The PDK used here is IHP SG13G2 with a modified .lib file: the timing, capacitance and power values were changed, while the .lef, .gds and wire RC files are unchanged. All results below are for the modified .lib, and differ from what the original PDK gives.

===== config.mk =====
export PLATFORM = ihp-sg13g2
export DESIGN_NAME = n_ser_feeder
export DESIGN_NICKNAME = d
export VERILOG_FILES = /design/src/rtl/n_ser_feeder.sv
export SDC_FILE = /design/constraint.sdc
export NUM_CORES = 1
export LEC_CHECK = 0
export BUFFER_PORTS_ARGS = -buffer_cell sg13g2_buf_2
export CELL_PAD_IN_SITES_DETAIL_PLACEMENT = 0
export CELL_PAD_IN_SITES_GLOBAL_PLACEMENT = 1
export CORE_AREA = 18 18 81 84
export CTS_BUF_LIST = sg13g2_buf_2 sg13g2_buf_4 sg13g2_buf_8
export CTS_CLUSTER_DIAMETER = 80
export DETAILED_ROUTE_END_ITERATION = 6
export DIE_AREA = 0 0 99 102
export GPL_TIMING_DRIVEN = 0
export LIB_FILES = /design/modified/sg13g2_stdcell_typ_1p20V_25C.lib
export PLACE_DENSITY = 0.68
export SYNTH_ARGS = -nofsm -noshare
export SYNTH_HDL_FRONTEND = slang
export SYNTH_SLANG_ARGS = --single-unit

===== constraint.sdc =====
create_clock -name clk -period 1.3 [get_ports clk]
set_clock_uncertainty 0.15 [all_clocks]
set_input_delay 0.195 -clock clk [delete_from_list [all_inputs] [get_ports clk]]
set_output_delay 0.195 -clock clk [all_outputs]
set_load 0.02 [all_outputs]

===== src/rtl/n_ser_feeder.sv =====
// n_ser_feeder: parallel-to-serial feeder for a downstream shift register.
// Accepts an N-bit word when idle and emits it one bit per cycle, MSB or LSB first.
// After each frame it inserts GAP idle cycles before accepting the next word.
// Optional feature: define N_SER_FEEDER_PARITY_EN to append one even-parity bit per frame.

module n_ser_feeder #(
    parameter int unsigned N   = 8,
    parameter int unsigned GAP = 0
) (
    input  logic         clk,
    input  logic         rst_n,
    input  logic [N-1:0] din,
    input  logic         din_valid,
    output logic         din_ready,
    input  logic         dir,
    output logic         sout_bit,
    output logic         sout_valid,
    output logic         sout_last,
    output logic         busy
);

    localparam int unsigned   CW      = (N > 1) ? $clog2(N) : 1;
    localparam logic [CW-1:0] LastCnt = CW'(N - 1);
    // Gap counter is preloaded with GAP-1 and counts down to 0, giving GAP idle cycles.
    localparam logic [3:0]    GapLoad = (GAP > 0) ? 4'(GAP - 1) : 4'd0;

    typedef enum logic [1:0] {
        StIdle  = 2'd0,
        StShift = 2'd1,
        StGap   = 2'd2
`ifdef N_SER_FEEDER_PARITY_EN
        ,
        StPar   = 2'd3
`endif
    } state_e;

    state_e        state_q, state_d;
    logic [CW-1:0] cnt_q, cnt_d;
    logic [N-1:0]  word_q, word_d;
    logic          dir_q, dir_d;
    logic [3:0]    gap_q, gap_d;

    logic [CW-1:0] bit_idx;
    logic          sel_bit;

    // Select the frame bit for the current count; the captured dir picks the order.
    always_comb begin
        bit_idx = dir_q ? cnt_q : (LastCnt - cnt_q);
        sel_bit = word_q[bit_idx];
    end

    // Next-state and output decode.
    always_comb begin
        state_d    = state_q;
        cnt_d      = cnt_q;
        word_d     = word_q;
        dir_d      = dir_q;
        gap_d      = gap_q;
        din_ready  = 1'b0;
        busy       = 1'b1;
        sout_valid = 1'b0;
        sout_bit   = 1'b0;
        sout_last  = 1'b0;

        case (state_q)
            StIdle: begin
                din_ready = 1'b1;
                busy      = 1'b0;
                if (din_valid) begin
                    word_d  = din;
                    dir_d   = dir;
                    cnt_d   = '0;
                    state_d = StShift;
                end
            end

            StShift: begin
                sout_valid = 1'b1;
                sout_bit   = sel_bit;
                if (cnt_q == LastCnt) begin
                    cnt_d = '0;
`ifdef N_SER_FEEDER_PARITY_EN
                    state_d = StPar;
`else
                    sout_last = 1'b1;
                    if (GAP > 0) begin
                        state_d = StGap;
                        gap_d   = GapLoad;
                    end else begin
                        state_d = StIdle;
                    end
`endif
                end else begin
                    cnt_d = cnt_q + CW'(1);
                end
            end

`ifdef N_SER_FEEDER_PARITY_EN
            StPar: begin
                sout_valid = 1'b1;
                sout_bit   = ^word_q;
                sout_last  = 1'b1;
                if (GAP > 0) begin
                    state_d = StGap;
                    gap_d   = GapLoad;
                end else begin
                    state_d = StIdle;
                end
            end
`endif

            StGap: begin
                if (gap_q == 4'd0) begin
                    state_d = StIdle;
                end else begin
                    gap_d = gap_q - 4'd1;
                end
            end

            default: begin
                state_d = StIdle;
            end
        endcase
    end

    // State registers; reset drops any frame in progress.
    always_ff @(posedge clk or negedge rst_n) begin
        if (!rst_n) begin
            state_q <= StIdle;
            cnt_q   <= '0;
            word_q  <= '0;
            dir_q   <= 1'b0;
            gap_q   <= 4'd0;
        end else begin
            state_q <= state_d;
            cnt_q   <= cnt_d;
            word_q  <= word_d;
            dir_q   <= dir_d;
            gap_q   <= gap_d;
        end
    end

endmodule


===== ihp-sg13g2_excerpts/config.mk =====
# Some lines of ihp-sg13g2/config.mk
# The design's config.mk overrides what is set with ?=.
export DONT_USE_CELLS += \
sg13g2_lgcp_1 \
sg13g2_sighold \
sg13g2_slgcp_1 \
sg13g2_dfrbp_2
export IO_PLACER_V ?= Metal2
export IO_PLACER_H ?= Metal3
export CORE_MARGIN ?= 17.5
export PLACE_DENSITY ?= 0.65
export MIN_ROUTING_LAYER    ?= Metal2
export MAX_ROUTING_LAYER    ?= Metal5

===== ihp-sg13g2_excerpts/tech.lef =====
# Some lines of ihp-sg13g2/lef/sg13g2_tech.lef
LAYER Metal1
  TYPE ROUTING ;
  DIRECTION HORIZONTAL ;
  PITCH 0.42 ;
  WIDTH 0.16 ;
END Metal1
LAYER Metal2
  TYPE ROUTING ;
  DIRECTION VERTICAL ;
  PITCH 0.48 ;
  WIDTH 0.20 ;
END Metal2
LAYER Metal3
  TYPE ROUTING ;
  DIRECTION HORIZONTAL ;
  PITCH 0.42 ;
  WIDTH 0.20 ;
END Metal3
LAYER Metal4
  TYPE ROUTING ;
  DIRECTION VERTICAL ;
  PITCH 0.48 ;
  WIDTH 0.20 ;
END Metal4
LAYER Metal5
  TYPE ROUTING ;
  DIRECTION HORIZONTAL ;
  PITCH 0.42 ;
  WIDTH 0.20 ;
END Metal5
# Some lines of ihp-sg13g2/lef/sg13g2_stdcell.lef
SITE CoreSite
  CLASS CORE ;
  SIZE 0.48 BY 3.78 ;
END CoreSite

===== ihp-sg13g2_excerpts/setRC.tcl =====
# Some lines of ihp-sg13g2/setRC.tcl
# Resistance in kohm and capacitance in pF, per um of wire. Final timing uses extracted values instead.
set_layer_rc -layer Metal2 -resistance 2.53519E-03 -capacitance 1.69121E-04
set_layer_rc -layer Metal3 -resistance 1.54329E-03 -capacitance 1.82832E-04
set_layer_rc -layer Metal4 -resistance 6.31424E-04 -capacitance 1.66454E-04
set_layer_rc -layer Metal5 -resistance 6.84051E-04 -capacitance 8.57431E-05
set_wire_rc -signal -resistance 2.07259E-03 -capacitance 1.73072E-04
set_wire_rc -clock -resistance 2.48603E-03 -capacitance 1.44812E-04

===== ihp-sg13g2_excerpts/modified/cells.lib =====
/* modified .lib: these are not the original PDK's values */
/* An excerpt, not the whole library; the values are the modified ones that the flow read. It holds,
   for a selection of cell families, the type with the most total area after synthesis (run 1). Some
   cells of the worst setup path after synthesis (run 1) are included. Delay tables are given for
   some arcs of that path, cut to the rows and columns near its slews and loads. The other tables
   are samples, cut to their first index points. Other cells, attributes and tables are omitted. */
/* /design/modified/sg13g2_stdcell_typ_1p20V_25C.lib (modified) */
library (sg13g2_stdcell_typ_1p20V_25C) {
  delay_model : table_lookup;
  capacitive_load_unit (1,pf);
  leakage_power_unit : "1pW";
  time_unit : "1ns";
  voltage_unit : "1V";
  input_threshold_pct_fall : 50;
  input_threshold_pct_rise : 50;
  nom_voltage : 1.2;
  output_threshold_pct_fall : 50;
  output_threshold_pct_rise : 50;
  slew_lower_threshold_pct_fall : 20;
  slew_lower_threshold_pct_rise : 20;
  slew_upper_threshold_pct_fall : 80;
  slew_upper_threshold_pct_rise : 80;
  power_lut_template (POWER_7x7ds1) {
    variable_1 : input_transition_time;
    variable_2 : total_output_net_capacitance;
  }
  lu_table_template (TIMING_DELAY_7x7ds1) {
    variable_1 : input_net_transition;
    variable_2 : total_output_net_capacitance;
  }
  power_lut_template (passive_POWER_7x1ds1) {
    variable_1 : input_transition_time;
  }
  cell (sg13g2_a21oi_1) {
    area : 9.072;
    cell_leakage_power : 91.5816;
    pin (Y) {
      direction : "output";
      function : "!((A1*A2)+B1)";
      max_capacitance : 0.3;
      timing () {
        related_pin : "A1";
        timing_sense : negative_unate;
        timing_type : combinational;
        cell_rise (TIMING_DELAY_7x7ds1) {
          index_1 ("0.0186, 0.0966");
          index_2 ("0.001, 0.0234, 0.039");
          values ( \
            "0.0398737, 0.151898, 0.228426", \
            "0.0617506, 0.179488, 0.256376" \
          );
        }
      }
    }
    pin (A1) {
      direction : "input";
      capacitance : 0.00337559;
      rise_capacitance : 0.00334423;
      fall_capacitance : 0.00340695;
    }
    pin (A2) {
      direction : "input";
      capacitance : 0.00341543;
      rise_capacitance : 0.00346732;
      fall_capacitance : 0.00336354;
    }
    pin (B1) {
      direction : "input";
      capacitance : 0.00322368;
      rise_capacitance : 0.00330266;
      fall_capacitance : 0.00314472;
    }
  }
  cell (sg13g2_buf_16) {
    area : 45.36;
    cell_leakage_power : 1316.12;
    pin (X) {
      direction : "output";
      function : "A";
      max_capacitance : 4.8;
      timing () {
        related_pin : "A";
        timing_sense : positive_unate;
        timing_type : combinational;
        cell_rise (TIMING_DELAY_7x7ds1) {
          index_1 ("0.0186, 0.0966");
          index_2 ("0.001, 0.3744");
          values ( \
            "0.0705217, 0.163727", \
            "0.117949, 0.212658" \
          );
        }
      }
      internal_power () {
        related_pin : "A";
        rise_power (POWER_7x7ds1) {
          index_1 ("0.0186, 0.0966, 0.174");
          index_2 ("0.001, 0.3744");
          values ( \
            "0.0578655, 0.0643947", \
            "0.0569556, 0.0614874", \
            "0.0578825, 0.0604943" \
          );
        }
      }
    }
    pin (A) {
      direction : "input";
      capacitance : 0.0184139;
      rise_capacitance : 0.0187227;
      fall_capacitance : 0.0181051;
    }
  }
  cell (sg13g2_dfrbpq_1) {
    area : 48.9888;
    cell_leakage_power : 571.778;
    pin (Q) {
      direction : "output";
      function : "IQ";
      max_capacitance : 0.3;
      timing () {
        related_pin : "CLK";
        timing_sense : non_unate;
        timing_type : rising_edge;
        cell_rise (TIMING_DELAY_7x7ds1) {
          index_1 ("0.0186, 0.0966");
          index_2 ("0.001, 0.0234, 0.039, 0.0648");
          values ( \
            "0.182885, 0.259221, 0.3099, 0.393988", \
            "0.226843, 0.303851, 0.354667, 0.438336" \
          );
        }
      }
    }
    pin (CLK) {
      direction : "input";
      capacitance : 0.00340671;
      rise_capacitance : 0.0036523;
      fall_capacitance : 0.00312018;
      internal_power () {
        rise_power (passive_POWER_7x1ds1) {
          index_1 ("0.0186, 0.0966, 0.174");
          values ( \
            "0.00839557, 0.00810198, 0.00812204" \
          );
        }
      }
    }
    pin (D) {
      direction : "input";
      capacitance : 0.00174613;
      rise_capacitance : 0.00173372;
      fall_capacitance : 0.00175856;
    }
    pin (RESET_B) {
      direction : "input";
      capacitance : 0.00625659;
      rise_capacitance : 0.00626881;
      fall_capacitance : 0.00624641;
    }
    ff (IQ,IQN) {
      clear : "RESET_B'";
      clocked_on : "CLK";
      next_state : "D";
    }
  }
  cell (sg13g2_inv_1) {
    area : 5.4432;
    cell_leakage_power : 51.6626;
    pin (Y) {
      direction : "output";
      function : "!(A)";
      max_capacitance : 0.3;
      timing () {
        related_pin : "A";
        timing_sense : negative_unate;
        timing_type : combinational;
        cell_fall (TIMING_DELAY_7x7ds1) {
          index_1 ("0.174, 0.3294");
          index_2 ("0.0234, 0.039, 0.0648");
          values ( \
            "0.118478, 0.153014, 0.202689", \
            "0.158215, 0.202767, 0.263055" \
          );
        }
      }
    }
    pin (A) {
      direction : "input";
      capacitance : 0.00266673;
      rise_capacitance : 0.00271486;
      fall_capacitance : 0.00261861;
    }
  }
  cell (sg13g2_mux2_1) {
    area : 18.144;
    cell_leakage_power : 238.949;
    pin (X) {
      direction : "output";
      function : "(!S*A0)+(S*A1)";
      max_capacitance : 0.3;
      timing () {
        related_pin : "A0";
        timing_sense : positive_unate;
        timing_type : combinational;
        cell_rise (TIMING_DELAY_7x7ds1) {
          index_1 ("0.0186, 0.0966");
          index_2 ("0.001, 0.0234, 0.039");
          values ( \
            "0.0863164, 0.163473, 0.211971", \
            "0.125117, 0.202637, 0.251241" \
          );
        }
      }
      internal_power () {
        related_pin : "S";
        rise_power (POWER_7x7ds1) {
          index_1 ("0.0186, 0.0966, 0.174");
          index_2 ("0.001, 0.0234, 0.039");
          values ( \
            "0.00671681, 0.00699845, 0.0070188", \
            "0.00664922, 0.00691658, 0.0069598", \
            "0.00662613, 0.0068411, 0.00688668" \
          );
        }
      }
    }
    pin (A0) {
      direction : "input";
      capacitance : 0.00244688;
      rise_capacitance : 0.00248425;
      fall_capacitance : 0.00240951;
    }
    pin (A1) {
      direction : "input";
      capacitance : 0.00253846;
      rise_capacitance : 0.00257567;
      fall_capacitance : 0.00250124;
    }
    pin (S) {
      direction : "input";
      capacitance : 0.00444427;
      rise_capacitance : 0.004485;
      fall_capacitance : 0.00440355;
    }
  }
  cell (sg13g2_nand3_1) {
    area : 9.072;
    cell_leakage_power : 99.3907;
    pin (Y) {
      direction : "output";
      function : "!(A*B*C)";
      max_capacitance : 0.3;
      timing () {
        related_pin : "A";
        timing_sense : negative_unate;
        timing_type : combinational;
        cell_rise (TIMING_DELAY_7x7ds1) {
          index_1 ("0.0186, 0.0966, 0.174");
          index_2 ("0.001, 0.0234");
          values ( \
            "0.0184454, 0.0643588", \
            "0.0354918, 0.095305", \
            "0.0439506, 0.119897" \
          );
        }
      }
    }
    pin (A) {
      direction : "input";
      capacitance : 0.00270698;
      rise_capacitance : 0.0027408;
      fall_capacitance : 0.00267317;
    }
    pin (B) {
      direction : "input";
      capacitance : 0.00282892;
      rise_capacitance : 0.00292802;
      fall_capacitance : 0.00272983;
    }
    pin (C) {
      direction : "input";
      capacitance : 0.00280042;
      rise_capacitance : 0.00291423;
      fall_capacitance : 0.0026866;
    }
  }
  cell (sg13g2_nor2_1) {
    area : 7.2576;
    cell_leakage_power : 76.2896;
    pin (Y) {
      direction : "output";
      function : "!(A+B)";
      max_capacitance : 0.3;
      timing () {
        related_pin : "A";
        timing_sense : negative_unate;
        timing_type : combinational;
        cell_fall (TIMING_DELAY_7x7ds1) {
          index_1 ("0.3294, 0.6408");
          index_2 ("0.001, 0.0234, 0.039");
          values ( \
            "0.104896, 0.25658, 0.323461", \
            "0.13785, 0.351605, 0.44258" \
          );
        }
      }
    }
    pin (A) {
      direction : "input";
      capacitance : 0.00352719;
      rise_capacitance : 0.00349413;
      fall_capacitance : 0.00356025;
    }
    pin (B) {
      direction : "input";
      capacitance : 0.00338611;
      rise_capacitance : 0.00347161;
      fall_capacitance : 0.00330059;
    }
  }
  cell (sg13g2_nor3_1) {
    area : 9.072;
    pin (Y) {
      direction : "output";
      function : "!(A+B+C)";
      max_capacitance : 0.3;
      timing () {
        related_pin : "A";
        timing_sense : negative_unate;
        timing_type : combinational;
        cell_rise (TIMING_DELAY_7x7ds1) {
          index_1 ("0.0186, 0.0966, 0.174");
          index_2 ("0.0234, 0.039");
          values ( \
            "0.333478, 0.498692", \
            "0.366611, 0.532342", \
            "0.392866, 0.558857" \
          );
        }
      }
    }
    pin (A) {
      direction : "input";
      capacitance : 0.00349274;
      rise_capacitance : 0.00344535;
      fall_capacitance : 0.00354011;
    }
    pin (B) {
      direction : "input";
      capacitance : 0.00350582;
      rise_capacitance : 0.00349467;
      fall_capacitance : 0.00351698;
    }
    pin (C) {
      direction : "input";
      capacitance : 0.00336256;
      rise_capacitance : 0.00345237;
      fall_capacitance : 0.00327275;
    }
  }
  cell (sg13g2_o21ai_1) {
    area : 9.072;
    cell_leakage_power : 143.103;
    pin (Y) {
      direction : "output";
      function : "!((A1+A2)*B1)";
      max_capacitance : 0.3;
      timing () {
        related_pin : "A1";
        timing_sense : negative_unate;
        timing_type : combinational;
        cell_rise (TIMING_DELAY_7x7ds1) {
          index_1 ("0.0186, 0.0966");
          index_2 ("0.001, 0.0234, 0.039");
          values ( \
            "0.0574837, 0.192319, 0.284646", \
            "0.0819995, 0.220188, 0.312758" \
          );
        }
      }
    }
    pin (A1) {
      direction : "input";
      capacitance : 0.00401214;
      rise_capacitance : 0.00412237;
      fall_capacitance : 0.00390191;
    }
    pin (A2) {
      direction : "input";
      capacitance : 0.00397531;
      rise_capacitance : 0.00419777;
      fall_capacitance : 0.00375286;
    }
    pin (B1) {
      direction : "input";
      capacitance : 0.00381946;
      rise_capacitance : 0.00392655;
      fall_capacitance : 0.00371237;
    }
  }
  cell (sg13g2_xnor2_1) {
    area : 14.5152;
    cell_leakage_power : 251.249;
    pin (Y) {
      direction : "output";
      function : "!(A^B)";
      max_capacitance : 0.3;
      timing () {
        related_pin : "A";
        timing_sense : non_unate;
        timing_type : combinational;
        cell_rise (TIMING_DELAY_7x7ds1) {
          index_1 ("0.0186, 0.0966, 0.174");
          index_2 ("0.001, 0.0234, 0.039");
          values ( \
            "0.0582038, 0.199464, 0.295691", \
            "0.0876734, 0.233884, 0.330501", \
            "0.105981, 0.263613, 0.361064" \
          );
        }
      }
    }
    pin (A) {
      direction : "input";
      capacitance : 0.00489096;
      rise_capacitance : 0.00491983;
      fall_capacitance : 0.00486208;
    }
    pin (B) {
      direction : "input";
      capacitance : 0.00442683;
      rise_capacitance : 0.00444536;
      fall_capacitance : 0.0044083;
    }
  }
}

# results with the modified .lib
### Cells and area after synthesis (run 1), for the excerpt's cell types

Cells by type:

| cell type | number | total area (um^2) |
|---|---|---|
| dfrbpq_1 | 13 | 636.9 |
| mux2_1 | 11 | 199.6 |
| buf_16 | 1 | 45.4 |
| a21oi_1 | 4 | 36.3 |
| xnor2_1 | 2 | 29.0 |
| inv_1 | 5 | 27.2 |
| nor2_1 | 3 | 21.8 |
| nand3_1 | 2 | 18.1 |
| o21ai_1 | 2 | 18.1 |
| nor3_1 | 1 | 9.1 |
| types not in the excerpt (9) | 18 | 243.0 |
| all cells | 62 | 1284.5 |

### Slew, load and delay along the worst setup path after synthesis (run 1)

No wires, ideal clock.

| launch | value |
|---|---|
| path type | register to register |
| clock arrival at the launching flip-flop | 0.0000 ns |

Arc by arc:

| cell type | timing arc | edge in and out | input slew (ns) | fanout | load capacitance (pF) | arc delay (ns) | arrival at the output (ns) |
|---|---|---|---|---|---|---|---|
| dfrbpq_1 | CLK -> Q | rise -> rise | 0.0000 | 6 | 0.0388 | 0.2986 | 0.2986 |
| inv_1 | A -> Y | rise -> fall | 0.1929 | 7 | 0.0398 | 0.1606 | 0.4592 |
| nor3_1 | A -> Y | fall -> rise | 0.1221 | 2 | 0.0235 | 0.3763 | 0.8355 |
| nor2_1 | A -> Y | rise -> fall | 0.3936 | 1 | 0.0018 | 0.1173 | 0.9528 |

| at the end point | value |
|---|---|
| arrival time | 0.9528 ns |
| required time | 0.9838 ns |
| path slack | 0.0310 ns |

# results with the modified .lib
==> results of run 1 <==
[sequential cells by signal, summed over array words and instances, names as in the netlist]
| register | flops |
|---|---|
| cnt_q | 3 |
| dir_q | 1 |
| state_q | 1 |
| word_q | 8 |
[final cells by class]
cell class | instances | share of cell area
sequential | 13 | 0.3804
buffer | 2 | 0.03125
clock buffer | 4 | 0.02478
inverter | 5 | 0.01616
multi-input combinational | 42 | 0.3438
timing repair buffer | 32 | 0.2037
[report_power, final]
| group | switching [mW] | internal (mW) |
|---|---|---|
| combinational | 0.352 | 0.429 |
| sequential | 0.131 | 0.622 |
| clock | 0.0935 | 0.0584 |
[cells in the mapped netlist (2+ instances only)]
master / number
a21o_1: 2
a21oi_1: 4
a22oi_1: 3
dfrbpq_1: 13
inv_1: 5
mux2_1: 11
mux2_2: 6
nand2_1: 2
nand3_1: 2
nor2_1: 3
o21ai_1: 2
xnor2_1: 2
[logic make-up (layout without fill, tap and decap cells)]
logic type                count (synthesis)  count (layout)  synth area share
xor gates and xnor gates                  2               2           0.02260
DFF                                      13              13            0.4958
muxes                                    17              17            0.2486
and+or+nand+nor                          11              11           0.07204
buffers and inverters                     7              43           0.06215
AOI/OAI and AO/OA                        12              12           0.09879
[layer usage]
metal / track usage / vias up
Metal1: - / 304
Metal2: 0.09309 / 216
Metal3: 0.05091 / 5
Metal4: 0 / 0
Metal5: 0 / -
[timing repair]
action                     4_1_cts  5_1_grt
hold buffers                     0        3
pin swaps                        3        1
setup buffers                    7        2
hold endpoints to repair         0        3
resized for setup                8        2
setup endpoints to repair        2        3
[per-stage QoR]
step | setup TNS, ns | total power, mW | std cells
finish | -0.6580 | 1.686 | 98
global route | -0.9198 | 1.829 | 98
CTS | -0.5049 | 1.664 | 93
detailed placement | -0.3476 | 1.412 | 82
global placement | -0.07874 | 1.390 | 78
floorplan | 0 | 1.223 | 62
[final timing paths]
path                       slack (ns)          to  startpoint  depth (start not counted)
max reg2reg                     -0.13    cnt_q[2]    cnt_q[0]                         11
max                             -0.33    sout_bit    cnt_q[0]                          7
min reg2reg                      0.25    cnt_q[2]  state_q[0]                          2
min in group asynchronous        0.27  state_q[0]       rst_n                          2
min                              0.02       dir_q         dir                          2
max in group asynchronous        0.58   word_q[6]       rst_n                          2
==> metrics.md, run 1 <==
| Metric | Value |
|---|---|
| Max-slew violation count | `0` |
| WP data required | `0.95 ns` |
| Syn Nets | `74` |
| Seq/Total Area, Yosys | `0.4958` |
| WHS | `0.02478 ns` |
| Number of global-route vias before repair | `583` |
| Cell taking the most area after synthesis | `dfrbpq_1` |
| Kind of cell adding the most delay to the critical path | `buffers and inverters` |
| Fmax | `613.8 MHz` |
| RSZ-0062 raised after global routing | `true` |
| Most frequent cells in the layout | `buf_2, buf_1, mux2_1, dfrbpq_1, mux2_2` |
| Largest net degree at the start of global routing | `9` |
| Top_reg_cell synth | `dfrbpq_1` |
| Tightest Pin Transition | `0.3269 ns` |
| Total GRT Usage | `0.03494` |
| CP max stage cell | `dfrbpq_2` |
| Worst Hold Class | `in2reg` |
| Final min period | `1.629 ns` |
| Clock Tree Root | `buf_2` |
| IO Port Bufs | `16` |
| Reg clk slew, reported paths | `0.10 ns` |
| Synth top area share | `0.4958` |
| Ys Warns | `1` |
| Die W | `99 um` |
| Final Hold Viols | `0` |
| Final-stage net count | `111` |
| Syn Area/Cell | `20.72 um^2` |
| Detailed placement HPWL | `1694 um` |
| #FFs+latches synth | `13` |
| Share of layout cells above drive strength 1 | `0.3469` |
| Synth area leaders | `dfrbpq_1, mux2_1, mux2_2` |
| First-pass iteration count of the detailed router | `3` |
| Final wirelength | `2274 um` |
| Post-Route Utilization | `0.4199` |
| MaxCap Viol Count | `0` |
| Status | `finished, violations left` |
| Netlist cell types | `19` |
| Area occupied by multi-input gates | `578.8 um^2` |
| Avg WL per Cell | `23.20 um` |
| CTS buffer count | `3` |
| Failing checks | `setup timing` |
| Core ar. | `4010 um^2` |
| Area after DPL | `1459 um^2` |
| Power per Cell Area | `1001 nW/um^2` |
| Clk Latency, worst-skew pair | `0.23 ns` |
| Fill cells | `253` |
| RD Place Congestion | `0.4888` |
| GRT Residual Overflow | `0` |
| Ant diodes | `0` |
| Routed Antenna Nets | `0` |
| Metal4 WL | `20 um` |
| Initial Utilization | `0.3204` |
| Fin area | `1684 um^2` |
| Crit path arrival time | `1.28 ns` |
| First-pass GRT wire length | `3643 um` |
| Die height | `102 um` |
| Iter 0 DRT Violations | `59` |
| Initial antenna violation count | `0` |
| Most frequent CP cell | `buf_16` |
| Post-place setup slack | `-0.3476 ns` |
| Setup Viol. Count Final | `3` |
| WP buf/inv | `3` |
| # clock sinks | `13` |
| Max-fanout violation count | `0` |
| Max-slew headroom | `0.8696` |
| Die Area | `10100 um^2` |
| Detailed-route via count | `525` |
| CTS tree | `built` |
| Metal3 Wirelength | `919 um` |
| Top Ports | `17` |
| Mapped Cells | `62` |
| Residual DRC | `0` |
| Fin crit share | `1.253` |
| Crit path capture type | `primary output` |
| Tap Cells | `0` |
| Std cell rows | `17` |
| WL Metal2 | `1334 um` |
| Kind of critical path | `reg2out` |
| Longest Clk Path Bufs | `2` |
| Final WS setup | `-0.3291 ns` |
| Avg Vias per Cell | `5.357` |
| Peak VDD IR | `3.144 mV` |
| Sequential Area | `640.5 um^2` |
| Most common cell after layout, fill and taps aside | `buf_2` |
| Crit-path max FO | `6` |
| Slowest stage delay, CP | `0.28 ns` |
| Synth Cell Area | `1285 um^2` |
| H-Tree Depth | `1` |
| Area growth syn-to-layout | `31.07%` |
| Element type at the critical path start | `register` |
| Leakage power | `185.6 nW` |
| Uppermost layer routed | `Metal4` |
| Cell Chain, Critical Path | `buf_16 -> buf_16 -> mux2_1 -> a21oi_1 -> a21o_1 -> a221oi_1 -> buf_2` |
(Power assumes the default switching activity.)
==> run 2: changes to the inputs <==
--- a/config.mk
+++ b/config.mk
@@ -16,6 +16,7 @@
 export GPL_TIMING_DRIVEN = 0
 export LIB_FILES = /design/modified/sg13g2_stdcell_typ_1p20V_25C.lib
 export PLACE_DENSITY = 0.68
+export REMOVE_ABC_BUFFERS = 1
 export SYNTH_ARGS = -nofsm -noshare
 export SYNTH_HDL_FRONTEND = slang
 export SYNTH_SLANG_ARGS = --single-unit
# results with the modified .lib
==> run 2 against run 1 <==
The flow still finishes with violations (setup timing). Wire length is 6.6% lower. Core utilization decreased by 2.1 points. Flip-flop and latch count unchanged. Worst hold slack gained 0.00092 ns. Critical path depth decreased by 1. First-iteration DRC count decreased by 46%. Combinational power decreased by 11%. Count of clock-buffer cells in the layout did not move. Via count shrank 4.6%. Highest routed layer unchanged.
==> metrics.md, run 2 (synthesized netlist as in run 1, its figures left out) <==
| Metric | Value |
|---|---|
| R2R Setup Slk | `0.06 ns` |
| Levels on crit path | `6` |
| Max-fanout violation count | `0` |
| Switching share of power | `0.3495` |
| Leakage power | `192.8 nW` |
| Crit path arrival time | `1.21 ns` |
| Final WS setup | `-0.2557 ns` |
| Final min period | `1.556 ns` |
| Fin crit share | `1.197` |
| Die height | `102 um` |
| Post-place setup slack | `-0.1584 ns` |
| Largest Register | `word_q` |
| Top flop regs | `word_q (8), cnt_q (3)` |
| Crit-path max FO | `8` |
| Kind of cell adding the most delay to the critical path | `buffers and inverters` |
| Largest register FFs | `8` |
| Iter 0 DRT Violations | `32` |
| Largest net degree at the start of global routing | `9` |
| First-pass GRT wire length | `3506 um` |
| Worst Setup EP | `sout_bit` |
| Area growth syn-to-layout | `24.58%` |
| Worst reg2reg startpoint | `cnt_q[0]` |
| RD Place Congestion | `0.4872` |
| CTS buffer count | `3` |
| Longest Clk Path Bufs | `2` |
| Setup_tns | `-0.4223 ns` |
| Tap Cells | `0` |
| Combinational Power Share | `0.433` |
| MaxCap Viol Count | `0` |
| Total GRT Usage | `0.03212` |
| Max-slew violation count | `0` |
| R2R depth | `8` |
| Failing checks | `setup timing` |
| Clk Latency, worst-skew pair | `0.23 ns` |
| Share of layout cells above drive strength 1 | `0.4239` |
| Int Pwr | `1.040 mW` |
| Residual DRC | `0` |
| Most common cell after layout, fill and taps aside | `buf_2` |
| Element type at the critical path start | `register` |
| IO Port Bufs | `16` |
| Initial antenna violation count | `0` |
| Overall Power | `1.598 mW` |
| Clock Tree Root | `buf_2` |
| Worst Hold Class | `in2reg` |
| WP data required | `0.95 ns` |
| CTS tree | `built` |
| Avg WL per Cell | `23.08 um` |
| Area after DPL | `1413 um^2` |
| Peak VDD IR | `5.116 mV` |
| # clock sinks | `13` |
| H-Tree Depth | `1` |
| Fin area | `1600 um^2` |
| Seq pwr share | `0.473` |
| Die W | `99 um` |
| Detailed placement HPWL | `1679 um` |
| Final wirelength | `2123 um` |
| Status | `finished, violations left` |
| Crit. Startpoint | `cnt_q[0]` |
| Top Ports | `17` |
| Most frequent cells in the layout | `buf_2, mux2_1, dfrbpq_1` |
| RSZ-0062 raised after global routing | `true` |
| Slowest stage delay, CP | `0.26 ns` |
| Routed Antenna Nets | `0` |
| Post-Route Utilization | `0.3991` |
| Fmax | `642.8 MHz` |
| GRT Residual Overflow | `0` |
| Reg clk slew, reported paths | `0.10 ns` |
| Clock Power Share | `0.094` |
| Core ar. | `4010 um^2` |
| Switching pwr | `558.7 uW` |
| Setup Viol. Count Final | `2` |
| Initial Utilization | `0.3204` |
| Number of global-route vias before repair | `553` |
| CP max stage cell | `dfrbpq_2` |
| Avg Vias per Cell | `5.446` |
| Die Area | `10100 um^2` |
| Final Hold Viols | `0` |
| Ant diodes | `0` |
| Max-slew headroom | `0.8720` |
| Crit path capture type | `primary output` |
| Power per Cell Area | `998.9 nW/um^2` |
| Detailed-route via count | `501` |
| Final-stage net count | `105` |
| Fill cells | `250` |
| First-pass iteration count of the detailed router | `3` |
| Std cell rows | `17` |
| WP buf/inv | `2` |
| Tightest Pin Transition | `0.3211 ns` |
| R2R Path End | `state_q[0]` |
| Kind of critical path | `reg2out` |
| Cell Chain, Critical Path | `buf_8 -> mux2_2 -> a21oi_2 -> a21o_1 -> a221oi_1 -> buf_2` |
[run 2: cell type report]
cell class | count | area [um^2] | share of cell area
sequential | 13 | 644.1 | 0.4025
clock buffer | 4 | 41.73 | 0.02608
timing repair buffer | 28 | 295.7 | 0.1848
inverter | 5 | 27.22 | 0.01701
multi-input combinational | 42 | 591.5 | 0.3696
[run 2: metal layers]
layer / routed length [um] / GRT usage / up-vias
Metal5: 0 / 0 / -
Metal2: 1191 / 0.07945 / 209
Metal4: 4 / 0 / 0
Metal1: - / - / 290
Metal3: 927 / 0.05165 / 2
[run 2: metrics by stage]
| step | cells | hold WS (ns) |
|---|---|---|
| after CTS | 90 | 0.01440 |
| after detailed placement | 81 | 0.2242 |
| after floorplan | 60 | 0.1585 |
| after global routing | 92 | 0.003635 |
| final | 92 | 0.02570 |
| after global placement | 76 | 0.2176 |
[run 2: worst min-delay path by stage]
stage | startpoint | depth (start not counted) | endpoint
5_1_grt | din[6] | 2 | word_q[6]
3_5_place_dp | word_q[0] | 1 | word_q[0]
6_report | din[6] | 2 | word_q[6]
4_1_cts | din[3] | 2 | word_q[3]
3_3_place_gp | word_q[5] | 1 | word_q[5]
2_1_floorplan | rst_n | 0 | cnt_q[0]
[run 2: power groups by stage]
| stage | logic (mW) | registers, mW | clock network [mW] |
|---|---|---|---|
| after detailed placement | 0.608 | 0.749 | 0 |
| after global routing | 0.770 | 0.781 | 0.169 |
| after CTS | 0.688 | 0.749 | 0.153 |
| final | 0.693 | 0.756 | 0.150 |
| after floorplan | 0.410 | 0.755 | 0 |
| after global placement | 0.549 | 0.775 | 0 |
[run 2: timing repair]
item / CTS / global route
hold endpoints to repair: 0 / 3
pin swaps: 4 / 3
setup buffers: 5 / 1
setup endpoints to repair: 2 / 3
gates resized for setup: 10 / 5
hold buffers: 0 / 3
==> run 3: changes to the inputs <==
==> config.mk (replaced) <==
export PLATFORM = ihp-sg13g2
export DESIGN_NAME = n_ser_feeder
export DESIGN_NICKNAME = d
export VERILOG_FILES = /design/src/rtl/n_ser_feeder.sv
export SDC_FILE = /design/constraint.sdc
export NUM_CORES = 1
export LEC_CHECK = 0
export BUFFER_PORTS_ARGS = -buffer_cell sg13g2_buf_4
export CELL_PAD_IN_SITES_DETAIL_PLACEMENT = 0
export CELL_PAD_IN_SITES_GLOBAL_PLACEMENT = 1
export CORE_AREA = 18 18 81 84
export CTS_BUF_LIST = sg13g2_buf_16
export CTS_CLUSTER_DIAMETER = 80
export DETAILED_ROUTE_END_ITERATION = 6
export DIE_AREA = 0 0 99 102
export GPL_TIMING_DRIVEN = 0
export LIB_FILES = /design/modified/sg13g2_stdcell_typ_1p20V_25C.lib
export PLACE_DENSITY_LB_ADDON = 0.1
export REMOVE_ABC_BUFFERS = 1
export SYNTH_ARGS = -nofsm -noshare
export SYNTH_HDL_FRONTEND = slang
export SYNTH_SLANG_ARGS = --single-unit
# results with the modified .lib
==> run 3 against run 2 <==
The flow still finishes with violations (setup timing). Global-route usage grew 0.23 points. Sequential power is essentially flat. Core utilization increased by 2.7 points. Fmax up 5.1%. Critical path type unchanged. Largest power group unchanged.
==> metrics.md, run 3 (synthesized netlist as in run 1, its figures left out) <==
| Metric | Value |
|---|---|
| Crit-path max FO | `8` |
| Power per Cell Area | `1086 nW/um^2` |
| Crit path capture type | `primary output` |
| Clock Tree Root | `buf_16` |
| Reg clk slew, reported paths | `0.03 ns` |
| Fmax | `675.8 MHz` |
| Residual DRC | `0` |
| CTS tree | `built` |
| Placed insts | `81` |
| Final Hold Viols | `0` |
| RD Place Congestion | `0.4547` |
| Number of global-route vias before repair | `541` |
| Avg WL per Cell | `24.66 um` |
| Largest net degree at the start of global routing | `9` |
| Most frequent cells in the layout | `buf_4, mux2_1, dfrbpq_1` |
| Die W | `99 um` |
| Status | `finished, violations left` |
| Fin crit share | `1.138` |
| Final-stage net count | `100` |
| Die height | `102 um` |
| Largest Register | `word_q` |
| Final min period | `1.480 ns` |
| Kind of critical path | `reg2out` |
| Most common cell after layout, fill and taps aside | `buf_4` |
| Max-fanout violation count | `0` |
| # clock sinks | `13` |
| Detailed-route via count | `504` |
| Area growth syn-to-layout | `32.91%` |
| Longest Clk Path Bufs | `2` |
| MaxCap Viol Count | `0` |
| Tightest Pin Transition | `0.3672 ns` |
| Initial Utilization | `0.3204` |
| Area after DPL | `1501 um^2` |
| H-Tree Depth | `1` |
| Std cell rows | `17` |
| RSZ-0062 raised after global routing | `true` |
| Top flop regs | `word_q (8), cnt_q (3)` |
| Max-slew headroom | `0.8536` |
| Post-Route Utilization | `0.4258` |
| Element type at the critical path start | `register` |
| Post-place setup slack | `-0.2126 ns` |
| Iter 0 DRT Violations | `28` |
| CTS buffer count | `3` |
| First-pass GRT wire length | `3621 um` |
| Ant diodes | `0` |
| Core ar. | `4010 um^2` |
| Total GRT Usage | `0.03442` |
| Die Area | `10100 um^2` |
| Share of layout cells above drive strength 1 | `0.3793` |
| Tap Cells | `0` |
| Final WS setup | `-0.1798 ns` |
| Avg Vias per Cell | `5.793` |
| Crit path arrival time | `1.13 ns` |
| IO Port Bufs | `16` |
| Peak VDD IR | `6.755 mV` |
| Largest register FFs | `8` |
| Layout Cells excl Fill | `87` |
| Detailed placement HPWL | `1670 um` |
| Max-slew violation count | `0` |
| Clk Latency, worst-skew pair | `0.16 ns` |
| Worst Hold Class | `in2reg` |
| Final wirelength | `2145 um` |
| Top Ports | `17` |
| Fin area | `1707 um^2` |
| Setup Viol. Count Final | `2` |
| Initial antenna violation count | `0` |
| GRT Residual Overflow | `0` |
| Leakage power | `186.8 nW` |
| Routed Antenna Nets | `0` |
| Failing checks | `setup timing` |
| First-pass iteration count of the detailed router | `3` |
| WP data required | `0.95 ns` |
## run 3: cell types whose count changed in the layout (fill, tap and decap cells not counted), sizes merged
| cell | change |
|---|---|
| buf | -3 |
| dlygate4sd3 | -3 |
| inv | +1 |
## run 3: cell type report
type                       count  area [um^2]
fill                         249         2302
sequential                    13        640.5
multi-input combinational     42        580.6
timing repair buffer          23        315.7
clock buffer                   3        136.1
inverter                       5        29.03
clock inverter                 1        5.443
## run 3: worst paths after layout
check | start | slack (ns) | endpoint | cells past startpoint
hold reg to reg | state_q[0] | 0.23 | cnt_q[2] | 2
setup / recovery | cnt_q[0] | -0.18 | sout_bit | 6
max in group asynchronous | rst_n | 0.45 | cnt_q[0] | 2
min in group asynchronous | rst_n | 0.39 | state_q[0] | 2
setup reg to reg | state_q[0] | 0.13 | dir_q | 3
hold / removal | din[6] | 0.11 | word_q[6] | 2
## run 3: what timing repair did
item	in CTS	in global routing
setup buffers	0	2
pin swaps	3	1
setup endpoints to repair	2	10
resized for setup	6	4
endpoints found under the hold margin	0	0
hold buffers	0	0
## run 3: metal layers
| layer | up-vias | routed length (um) | GRT usage |
|---|---|---|---|
| Metal1 | 280 | - | - |
| Metal2 | 218 | 1168 | 0.08416 |
| Metal3 | 6 | 957 | 0.05611 |
| Metal4 | 0 | 19 | 0 |
| Metal5 | - | 0 | 0 |
## run 3: through the flow
stage	power [mW]	setup TNS (ns)	hold WS, ns
after floorplan	1.164	-0.05828	0.1585
after global placement	1.377	-0.1726	0.2185
after detailed placement	1.394	-0.2126	0.2244
after CTS	1.838	-0.2031	0.1041
after global routing	1.998	-0.4016	0.1068
final	1.853	-0.2372	0.1107
## run 3: critical path, stage by stage (launching register included)
cell      delay [ns]
dfrbpq_2        0.22
buf_8           0.12
mux2_2          0.17
a21oi_2         0.04
a21o_1          0.11
a221oi_1        0.14
buf_4           0.18
## run 3: where the power goes
group / internal [mW] / switching, mW
registers: 0.631 / 0.128
clock network: 0.267 / 0.129
logic: 0.376 / 0.324
total: 1.27 / 0.581
